$ cat src/rtl/mux_16bit_5i_1o_pkg.sv
// Shared constants for the five-input datapath word selector.
// Select codes, select width, input count and default word width.
package mux_16bit_5i_1o_pkg;

  localparam int DEF_WIDTH = 16;
  localparam int SEL_W     = 3;
  localparam int NUM_IN    = 5;

  localparam logic [SEL_W-1:0] SEL_A = 3'd0;
  localparam logic [SEL_W-1:0] SEL_B = 3'd1;
  localparam logic [SEL_W-1:0] SEL_C = 3'd2;
  localparam logic [SEL_W-1:0] SEL_D = 3'd3;
  localparam logic [SEL_W-1:0] SEL_E = 3'd4;

endpackage

$ cat src/rtl/mux_16bit_5i_1o_if.sv
// Bus bundle for the word selector: select, five sources, error clear and results.
// The master drives select and sources; the slave (the selector) drives the results.
interface mux_16bit_5i_1o_if
  import mux_16bit_5i_1o_pkg::*;
#(
  parameter int WIDTH = DEF_WIDTH
);

  logic [SEL_W-1:0] s;
  logic [WIDTH-1:0] a;
  logic [WIDTH-1:0] b;
  logic [WIDTH-1:0] c;
  logic [WIDTH-1:0] d;
  logic [WIDTH-1:0] e;
  logic             err_clr;
  logic [WIDTH-1:0] r;
  logic [WIDTH-1:0] r_q;
  logic             sel_err;
  logic             err_sticky;

  modport master (
    output s, a, b, c, d, e, err_clr,
    input  r, r_q, sel_err, err_sticky
  );

  modport slave (
    input  s, a, b, c, d, e, err_clr,
    output r, r_q, sel_err, err_sticky
  );

endinterface

$ cat src/rtl/mux_16bit_5i_1o_comb.sv
// Pure combinational 5:1 word select with out-of-range detection.
// Out-of-range or unknown selects fall into the default arm, so no latch is possible.
module mux_5to1_comb
  import mux_16bit_5i_1o_pkg::*;
#(
  parameter int WIDTH = DEF_WIDTH
) (
  input  logic [SEL_W-1:0] i_sel,
  input  logic [WIDTH-1:0] i_a,
  input  logic [WIDTH-1:0] i_b,
  input  logic [WIDTH-1:0] i_c,
  input  logic [WIDTH-1:0] i_d,
  input  logic [WIDTH-1:0] i_e,
  output logic [WIDTH-1:0] o_r,
  output logic             o_sel_err
);

  always_comb begin
    o_r = '0;
    case (i_sel)
      SEL_A:   o_r = i_a;
      SEL_B:   o_r = i_b;
      SEL_C:   o_r = i_c;
      SEL_D:   o_r = i_d;
      SEL_E:   o_r = i_e;
      default: o_r = '0;
    endcase
  end

  assign o_sel_err = (i_sel >= SEL_W'(NUM_IN));

endmodule

$ cat src/rtl/mux_16bit_5i_1o.sv
// Top-level word selector: combinational result plus a registered copy and a
// sticky select-range error flag that software clears with err_clr.
module mux_16bit_5i_1o
  import mux_16bit_5i_1o_pkg::*;
#(
  parameter int WIDTH = DEF_WIDTH
) (
  input  logic                clk,
  input  logic                rst_n,
  mux_16bit_5i_1o_if.slave    bus
);

  logic [WIDTH-1:0] w_r;
  logic             w_sel_err;
  logic [WIDTH-1:0] r_rq;
  logic             r_err_sticky;

  mux_5to1_comb #(
    .WIDTH (WIDTH)
  ) u_sel (
    .i_sel     (bus.s),
    .i_a       (bus.a),
    .i_b       (bus.b),
    .i_c       (bus.c),
    .i_d       (bus.d),
    .i_e       (bus.e),
    .o_r       (w_r),
    .o_sel_err (w_sel_err)
  );

  always_ff @(posedge clk or negedge rst_n) begin
    if (!rst_n) begin
      r_rq <= '0;
    end else begin
      r_rq <= w_r;
    end
  end

  // Clear has priority so software can always drop the flag, even mid-error.
  always_ff @(posedge clk or negedge rst_n) begin
    if (!rst_n) begin
      r_err_sticky <= 1'b0;
    end else if (bus.err_clr) begin
      r_err_sticky <= 1'b0;
    end else if (w_sel_err) begin
      r_err_sticky <= 1'b1;
    end
  end

  assign bus.r          = w_r;
  assign bus.sel_err    = w_sel_err;
  assign bus.r_q        = r_rq;
  assign bus.err_sticky = r_err_sticky;

endmodule

$ cat src/flat_wrapper.sv
// flat-port wrapper written by rule: the top's interface ports become plain ports
module mux_16bit_5i_1o_flat import mux_16bit_5i_1o_pkg::*;
#(
  parameter int WIDTH = DEF_WIDTH
)
  (clk, rst_n, bus_s, bus_a, bus_b, bus_c, bus_d, bus_e, bus_err_clr, bus_r, bus_r_q, bus_sel_err, bus_err_sticky);
  mux_16bit_5i_1o_if #(.WIDTH(WIDTH)) bus_i ();
  input  logic clk;
  input  logic rst_n;
  input wire logic [$bits(bus_i.s)-1:0] bus_s;
  input wire logic [$bits(bus_i.a)-1:0] bus_a;
  input wire logic [$bits(bus_i.b)-1:0] bus_b;
  input wire logic [$bits(bus_i.c)-1:0] bus_c;
  input wire logic [$bits(bus_i.d)-1:0] bus_d;
  input wire logic [$bits(bus_i.e)-1:0] bus_e;
  input wire logic [$bits(bus_i.err_clr)-1:0] bus_err_clr;
  output wire logic [$bits(bus_i.r)-1:0] bus_r;
  output wire logic [$bits(bus_i.r_q)-1:0] bus_r_q;
  output wire logic [$bits(bus_i.sel_err)-1:0] bus_sel_err;
  output wire logic [$bits(bus_i.err_sticky)-1:0] bus_err_sticky;
  assign bus_i.s = bus_s;
  assign bus_i.a = bus_a;
  assign bus_i.b = bus_b;
  assign bus_i.c = bus_c;
  assign bus_i.d = bus_d;
  assign bus_i.e = bus_e;
  assign bus_i.err_clr = bus_err_clr;
  assign bus_r = bus_i.r;
  assign bus_r_q = bus_i.r_q;
  assign bus_sel_err = bus_i.sel_err;
  assign bus_err_sticky = bus_i.err_sticky;
  mux_16bit_5i_1o #(.WIDTH(WIDTH)) u_core (.clk(clk), .rst_n(rst_n), .bus(bus_i));
endmodule
$ cat config.mk
export PLATFORM = ihp-sg13g2
export DESIGN_NAME = mux_16bit_5i_1o_flat
export DESIGN_NICKNAME = d
export VERILOG_FILES = /design/src/rtl/mux_16bit_5i_1o_pkg.sv /design/src/rtl/mux_16bit_5i_1o_if.sv /design/src/rtl/mux_16bit_5i_1o_comb.sv /design/src/rtl/mux_16bit_5i_1o.sv /design/src/flat_wrapper.sv
export SDC_FILE = /design/constraint.sdc
export NUM_CORES = 1
export LEC_CHECK = 0
export BUFFER_PORTS_ARGS = -buffer_cell sg13g2_buf_2
export CORE_MARGIN = 20
export CORE_UTILIZATION = 39
export DETAILED_ROUTE_END_ITERATION = 10
export PLACE_DENSITY_LB_ADDON = 0.2
export SLEW_MARGIN = 20
export SYNTH_ARGS = -nofsm -noshare
export SYNTH_HDL_FRONTEND = slang
export SYNTH_SLANG_ARGS = --single-unit
$ cat constraint.sdc
create_clock -name clk -period 0.8 [get_ports clk]
set_input_delay 0.08 -clock clk [delete_from_list [all_inputs] [get_ports clk]]
set_output_delay 0.08 -clock clk [all_outputs]
set_load 0.02 [all_outputs]
Yosys cells after proc, flatten, opt, wreduce, memory -nomap -nowiden. Cells that the tools add are included.

Flip-flop bits (word level): 17. Latch bits: 0. RAM bits: 0. Bits in read-only memories: 0. Bits of input ports: 86. Output and inout bits: 34. Logic and storage cells: 12. Memories kept: 0.

Add/sub/neg operators: 0. Multiply operators: 0. Div/mod/pow operators: 0. Magnitude comparators: 1. Equal/unequal tests: 4. Shifts and indexed selects: 0. Muxes and demuxes: 3. Bitwise logic cells: 0. Reductions and logical operators: 2.

Operators with widths (number): 16-bit case mux with 5 select lines (1); 3-bit by 2-bit == test with 1-bit output (second input constant) (2); 3-bit by 1-bit == test with 1-bit output (second input constant) (1); 3-bit == test (second input constant) (1); 3-bit >= comparator (second input constant) (1); 3-bit zero test (1); 1-bit 2-to-1 mux (2); 2-bit nonzero test (1).

Logic depth before layout (Yosys ltp). Gate-level depths: netlist of the first run.

Depth after elaboration: 3. Depth in mapped cells: 5. Mapped depth without buffers: 3.

Cells and area by module. From an unflattened synthesis of the first run, not the netlist that was laid out.

Cell total of the unflattened synthesis: 116. Area, all modules: 2225.5 µm².

By module, submodules not included: mux_5to1_comb (instances 1, cells an instance 97, area each 1370.9 µm², sequential area each 0.0 µm²); mux_16bit_5i_1o (instances 1, cells an instance 19, area each 854.6 µm², sequential area each 832.8 µm²).

Worst setup path before layout of the first run. No wires, ideal clock.

Path type: input-to-reg. Start point: in bus_s[2]. End point: reg u_core.r_rq[10] (netlist: u_core.bus.r_q[10]). Library setup time: 0.189 ns. Arrival: 0.615 ns. Required time: 0.611 ns. Path slack: -0.004 ns. Stages on the path: 4. Buffers on the path: 1. Cell sequence: buf_16 nor2b_2 nand2b_2 o21ai_1.

Word-level cells in the longest chain between the ends: 2. Elaborated cells on any way between the ends: 6. Classes of those cells: 4 x eq/ne; 1 x mux; 1 x reduce/logical.

RTL lines: from (decl) (line flat_wrapper.sv:10) `input wire logic [$bits(bus_i.s)-1:0] bus_s;`; 3-bit == test (tied with other cells) (line mux_16bit_5i_1o_comb.sv:20) `case (i_sel)`; 16-bit case mux with 5 select lines * (line mux_16bit_5i_1o_comb.sv:20); net bus_r[10] (line flat_wrapper.sv:17) `output wire logic [$bits(bus_i.r)-1:0] bus_r;`; to (signal assigned) (line mux_16bit_5i_1o.sv:35) `r_rq <= w_r;`; to (decl) (line mux_16bit_5i_1o.sv:15) `logic [WIDTH-1:0] r_rq;`.

Mark *: on every way through the listed nets, which the timed path passes. The rest lies on a longest branch. A chain may end at the register's enable or synchronous reset.

Worst setup path after layout of the first run.
Start point: in bus_s[1]. End point: out bus_r[10].

Word-level cells in the longest chain between the ends: 2. Elaborated cells on any way between the ends: 6. Classes of those cells: 4 x eq/ne; 1 x mux; 1 x reduce/logical.

RTL lines (line): 3-bit == test (tied with other cells) (mux_16bit_5i_1o_comb.sv:20); 16-bit case mux with 5 select lines * (mux_16bit_5i_1o_comb.sv:20); to (decl) (flat_wrapper.sv:17).

Mark *: on every way between the ends. The rest lies on a longest branch, timed or not.

==> results of run 1 <==
critical path: stages:
cell and delay, ns:
buf_16 0.06, buf_16 0.07, nor2b_2 0.10, nand2b_2 0.08, buf_4 0.10, o21ai_1 0.12, buf_2 0.13
flip-flops by register name, summed over array words and instances, names as in the netlist:
signal and flops:
u_core.bus.err_sticky 1, u_core.bus.r_q 16
cells in the mapped netlist (all sizes together):
master and instances:
dfrbpq 17, mux2 28, nand2b 2, nor2 2, buf 7, nor2b 7
inv 14, a21oi 1, o21ai 17, a22oi 20
through the flow:
stage | setup WS [ns] | utilization | instance area, sq um | TNS [ns] | power, W
3_5_place_dp | -0.0933 | 0.664 | 3280 | -1.11 | 0.00188
4_1_cts | -0.0588 | 0.713 | 3520 | -0.412 | 0.00235
3_3_place_gp | -0.0722 | 0.664 | 3280 | -0.908 | 0.00188
6_report | -0.0287 | 0.726 | 3580 | -0.209 | 0.00235
2_1_floorplan | -0.00408 | - | 2080 | -0.0326 | 0.00157
5_1_grt | -0.0920 | 0.726 | 3580 | -1.35 | 0.00244
what timing repair did:
| action | in CTS | in global routing |
|---|---|---|
| resized for setup | 7 | 4 |
| pin swaps | 5 | 4 |
| setup endpoints to repair | 16 | 19 |
| setup buffers | 10 | 6 |
layout make-up:
class                   instances  share of cell area
repair buffers                161               0.438
multi-input cells              77               0.283
flip-flops and latches         17               0.233
inverters                      14              0.0213
clock buffers                   5              0.0203
clock inverters                 3             0.00456
power by group through the flow:
stage / Combinational (W) / Sequential [W] / Clock [W]
after floorplan: 0.000263 / 0.00130 / 0
after global placement: 0.000621 / 0.00126 / 0
after detailed placement: 0.000628 / 0.00126 / 0
after CTS: 0.000664 / 0.00125 / 0.000444
after global routing: 0.000722 / 0.00125 / 0.000470
final: 0.000670 / 0.00125 / 0.000432
routing by layer:
layer   up-vias  wire length [um]  part of all wire  global-route usage
Metal3       12              2790              0.39               0.107
Metal5        -                 0                 0                   0
Metal1      750                 -                 -                   -
Metal2      556              4360              0.60               0.212
Metal4        0                82             0.011                   0
worst max-delay path by stage:
stage          startpoint                 end  slack [ns]  depth (start not counted)
6_report         bus_s[1]           bus_r[10]       -0.03                          7
5_1_grt          bus_s[1]           bus_r[10]       -0.09                          7
4_1_cts          bus_s[1]           bus_r[10]       -0.06                          6
3_5_place_dp     bus_s[1]           bus_r[15]       -0.09                          6
3_3_place_gp     bus_s[1]            bus_r[0]       -0.07                          7
2_1_floorplan    bus_s[2]  u_core.bus.r_q[10]      -0.004                          4
cells by family after synthesis:
| family | after synthesis | share of synthesized area |
|---|---|---|
| buf+inv | 21 | 0.114 |
| flops | 17 | 0.401 |
| mux | 28 | 0.247 |
| compound gates | 38 | 0.183 |
| simple gates | 11 | 0.0542 |
==> reports/qor.txt, run 1 <==
outcome -> finished with violations
failing checks -> setup timing
H-tree levels -> 2
commonest non-fill, non-tap cell in the layout -> buf_2
Num CTS Buffers -> 5
max-fanout violation count -> 0
clock share of power -> 0.184
Clock Latency Late Sink -> 0.18 ns
Net Switching -> 0.000505 W
top cell type's share of synthesized area -> 0.401
RSZ-0062 raised after global routing -> yes
Ys Warns -> 1
global-route wire length before repair -> 10,100 um
WHS Path Cells -> 2
sequential share of power -> 0.530
net count reported at finish -> 362
syn avg cell area -> 18.1 sq um
vias -> 1,318
Slew Limit Fails -> 0
WL/cell -> 26.1 um
Antenna diodes -> 0
Setup crit end kind -> primary output
area of the multi-input gates -> 0.00101 sq mm
post-layout minimum cycle time -> 0.829 ns
max_cap viols -> 0
Tcrit/Tclk final -> 1.04
Sequential cell area -> 833 sq um
IR Drop Worst-Case VDD -> 3.47 mV
r2r worst-path depth -> 2
DRT iter0 DRCs -> 46
post-DP HPWL -> 6280 um
f_max -> 1210 MHz
vias in the first global route -> 1,413
pwr dens -> 656 mW/mm^2
Seq/Total Area, Yosys -> 0.401
CTS Sinks -> 17
Leakage Power -> 114 nW
Worst EP arrival -> 0.75 ns
Post-Syn Instances -> 115
reg2reg start -> u_core.bus.err_sticky
Post-Syn Area -> 0.00208 sq mm
P_int -> 0.00184 W
CP Max Fanout -> 6
via/cell ratio -> 4.76
Final Hold Fails -> 0
TAP cells -> 0
relative slew slack -> 0.924
routed wire length -> 7230 um
Setup CP Type -> in2out
clk buf depth -> 2
startpoint types -> primary input
Die Area -> 0.0128 sq mm
Yosys reg bits -> 17
# setup viols final -> 15
Hold Path Class -> in2reg
synth top area cells -> dfrbpq_1 40%, mux2_1 22%, a22oi_1 10%
cell total after placement -> 253
Yosys top cell by area -> dfrbpq_1
worst setup margin -> -0.0287 ns
Initial Util -> 0.421
initial antenna violation count -> 0
post-synth cell types -> 16
gpl congestion -> 0.591
commonest non-fill, non-tap cells in the layout -> 124 x buf_2, 28 x buf_1, 25 x mux2_1
Combinational Power Share -> 0.286
Clock Pin Slew Worst Setup and Hold Paths -> 0.04 ns
Final Non-Filler Cells -> 277
drt drc -> 0
Die Wd -> 113 um
clk root buf -> buf_4
remaining antenna violation count after routing -> 0
PortBufs -> 119
Cell Rows -> 18
drt pass-1 iters -> 4
fill count -> 246
worst r2r dst -> u_core.bus.err_sticky
total grt overflow -> 0
Worst Hold Endpoint -> u_core.bus.err_sticky
gr usage total -> 0.0764
Hold-fix buffers, CTS -> 0
worst hold slack -> 0.0122 ns
R2R setup slack -> 0.38 ns
Worst Skew -> 0 ns
total core area -> 0.00493 sq mm
area grow syn2layout -> 72.3%
Worst Max-Slew Pin Slew -> 0.190 ns
Switching Share -> 0.215
pin count of the biggest net entering global routing -> 9
num ports -> 120
Mapped Nets -> 201
Die Height -> 113 um
CTS tree -> built
WP data required -> 0.72 ns
layout cell share with drive strength beyond 1 -> 0.527
Hold Startpoint -> bus_err_clr
(Power assumes the default switching activity.)
==> run 2: changes to the inputs <==
--- a/config.mk
+++ b/config.mk
@@ -5,7 +5,7 @@
 export SDC_FILE = /design/constraint.sdc
 export NUM_CORES = 1
 export LEC_CHECK = 0
-export BUFFER_PORTS_ARGS = -buffer_cell sg13g2_buf_2
+export BUFFER_PORTS_ARGS = -buffer_cell sg13g2_buf_1
 export CORE_MARGIN = 20
 export CORE_UTILIZATION = 39
 export DETAILED_ROUTE_END_ITERATION = 10
==> run 2 against run 1 <==
The run still ends with setup timing unresolved. Sequential power hardly changed. Final area decreased by 0.66%. Die area unchanged. Sequential cell count unchanged. Critical path depth unchanged. Clock power is essentially flat. Critical path type unchanged. Highest routed layer unchanged.
==> reports/qor.txt, run 2 (synthesis gave the netlist of run 1 again) <==
reg2reg start -> u_core.bus.err_sticky
fill count -> 254 (+3.3%)
commonest non-fill, non-tap cells in the layout -> 134 x buf_1, 25 x mux2_1, 25 x buf_2
Clock Pin Slew Worst Setup and Hold Paths -> 0.04 ns (about the same)
Worst Skew -> 0 ns (unchanged)
Initial Util -> 0.421 (unchanged)
Setup crit end kind -> primary output
Hold Path Class -> in2reg
Die Height -> 113 um (unchanged)
Die Wd -> 113 um (unchanged)
gpl congestion -> 0.589 (-0.27%)
global-route wire length before repair -> 10,600 um (+5.1%)
startpoint types -> primary input
worst r2r dst -> u_core.bus.err_sticky
CP Cell Sequence -> buf_16, buf_16, nor2b_2, buf_2, a22oi_1, o21ai_1, buf_2
WP data required -> 0.72 ns (about the same)
routed wire length -> 7570 um (+4.7%)
max reg flops -> 16 (unchanged)
post-layout minimum cycle time -> 0.877 ns (+0.0486 ns)
net count reported at finish -> 372 (+2.8%)
crit path to -> bus_r[6]
Antenna diodes -> 0 (unchanged)
f_max -> 1140 MHz (-5.5%)
CTS Sinks -> 17 (unchanged)
total grt overflow -> 0 (unchanged)
Final Hold Fails -> 0 (unchanged)
fin area -> 0.00356 sq mm (-0.66%)
DRT iter0 DRCs -> 77 (+67%)
Leakage Power -> 111 nW (-3.0%)
Cell Rows -> 18 (unchanged)
pwr dens -> 658 mW/mm^2 (+0.27%)
Slew Limit Fails -> 0 (unchanged)
Final Non-Filler Cells -> 287 (+3.6%)
num ports -> 120 (unchanged)
clk root buf -> buf_4
CTS tree -> built
vias in the first global route -> 1,387 (-1.8%)
relative slew slack -> 0.930 (+0.00536)
pin count of the biggest net entering global routing -> 9 (unchanged)
IR Drop Worst-Case VDD -> 2.30 mV (-34%)
DP Area -> 0.00310 sq mm (-5.4%)
Clock Latency Late Sink -> 0.18 ns (about the same)
drt drc -> 0 (unchanged)
CP max-delay cell -> nor2b_2
r2r worst-path depth -> 2 (unchanged)
R2R setup slack -> 0.40 ns (+0.02 ns)
Net Switching -> 0.000518 W (+2.4%)
clk buf depth -> 2 (unchanged)
Worst Max-Slew Pin Slew -> 0.176 ns (-0.0134 ns)
worst setup margin -> -0.0773 ns (-0.0486 ns)
post-DP HPWL -> 6240 um (-0.63%)
max_cap viols -> 0 (unchanged)
layout cell share with drive strength beyond 1 -> 0.181 (-0.346)
WL/cell -> 26.4 um (+1.1%)
clock share of power -> 0.184 (about the same)
initial antenna violation count -> 0 (unchanged)
RSZ-0062 raised after global routing -> yes
Die Area -> 0.0128 sq mm (unchanged)
Worst EP arrival -> 0.80 ns (+0.05 ns)
cell total after placement -> 258 (+2.0%)
H-tree levels -> 2 (unchanged)
worst hold slack -> 0.0114 ns (-0.000798 ns)
Switching Share -> 0.221 (+0.00609)
max-fanout violation count -> 0 (unchanged)
TAP cells -> 0 (unchanged)
Tcrit/Tclk final -> 1.10 (+0.0607)
via/cell ratio -> 4.99 (+4.9%)
P_int -> 0.00182 W (-1.2%)
CP peak stage delay -> 0.15 ns (+0.02 ns)
total core area -> 0.00493 sq mm (unchanged)
Setup CP Type -> in2out
PortBufs -> 119 (unchanged)
outcome -> finished with violations
CP Max Fanout -> 7 (+1)
gr usage total -> 0.0792 (+0.00280)
failing checks -> setup timing
remaining antenna violation count after routing -> 0 (unchanged)
vias -> 1,432 (+8.6%)
commonest non-fill, non-tap cell in the layout -> buf_1
Num CTS Buffers -> 5 (unchanged)
sequential share of power -> 0.532 (+0.002)
Combinational Power Share -> 0.284 (-0.002)
drt pass-1 iters -> 4 (unchanged)
Critical Path Source -> bus_s[1]
area grow syn2layout -> 71.2%
# setup viols final -> 13 (-2)
## run 2: cell count changes in the layout (fill, tap and decap cells not counted)
cell    before  now
nor2_2       0    2
buf_2      124   25
buf_4        9    6
buf_8        2    8
buf_1       28  134
nor2_1       2    0
## run 2: cell type report
type	count	area, sq um	area share
timing repair buffer	171	1540	0.433
multi-input combinational	77	1020	0.287
sequential	17	833	0.234
inverter	14	76.2	0.0214
clock buffer	5	72.6	0.0204
clock inverter	3	16.3	0.00459
## run 2: metrics by stage
step | TNS (ns) | total power [W] | setup WS [ns] | util
after floorplan | -0.0326 | 0.00157 | -0.00408 | -
after global placement | -2.42 | 0.00181 | -0.134 | 0.628
after detailed placement | -2.73 | 0.00182 | -0.140 | 0.628
after CTS | -0.136 | 0.00234 | -0.0211 | 0.715
after global routing | -1.12 | 0.00245 | -0.119 | 0.721
final | -0.391 | 0.00234 | -0.0773 | 0.721
## run 2: power groups by stage
stage | Combinational [W] | Clock (W) | Sequential [W]
floorplan | 0.000263 | 0 | 0.00130
global placement | 0.000558 | 0 | 0.00125
detailed placement | 0.000565 | 0 | 0.00126
CTS | 0.000654 | 0.000443 | 0.00124
global route | 0.000718 | 0.000479 | 0.00125
finish | 0.000664 | 0.000430 | 0.00124
## run 2: worst min path at each step
stage,from,cells past startpoint,to
global placement,bus_err_clr,2,u_core.bus.err_sticky
floorplan,bus_err_clr,1,u_core.bus.err_sticky
detailed placement,bus_err_clr,2,u_core.bus.err_sticky
CTS,bus_err_clr,2,u_core.bus.err_sticky
global route,bus_err_clr,2,u_core.bus.err_sticky
finish,bus_err_clr,2,u_core.bus.err_sticky
## run 2: metal layers
layer	up-vias	routed length (um)	track usage
Metal3	42	2710	0.0983
Metal1	769	-	-
Metal2	621	4610	0.237
Metal5	-	0	0
Metal4	0	260	0
## run 2: critical path: cells and delay by family
kind / cells / cell delay (ns)
buf+inv: 4 / 0.38
simple gates: 1 / 0.15
compound gates: 2 / 0.20
## run 2: timing repair
action | in CTS | in global routing
setup buffers | 19 | 9
hold buffers | 0 | 0
setup endpoints to repair | 16 | 20
pin swaps | 17 | 14
gates resized for setup | 37 | 3
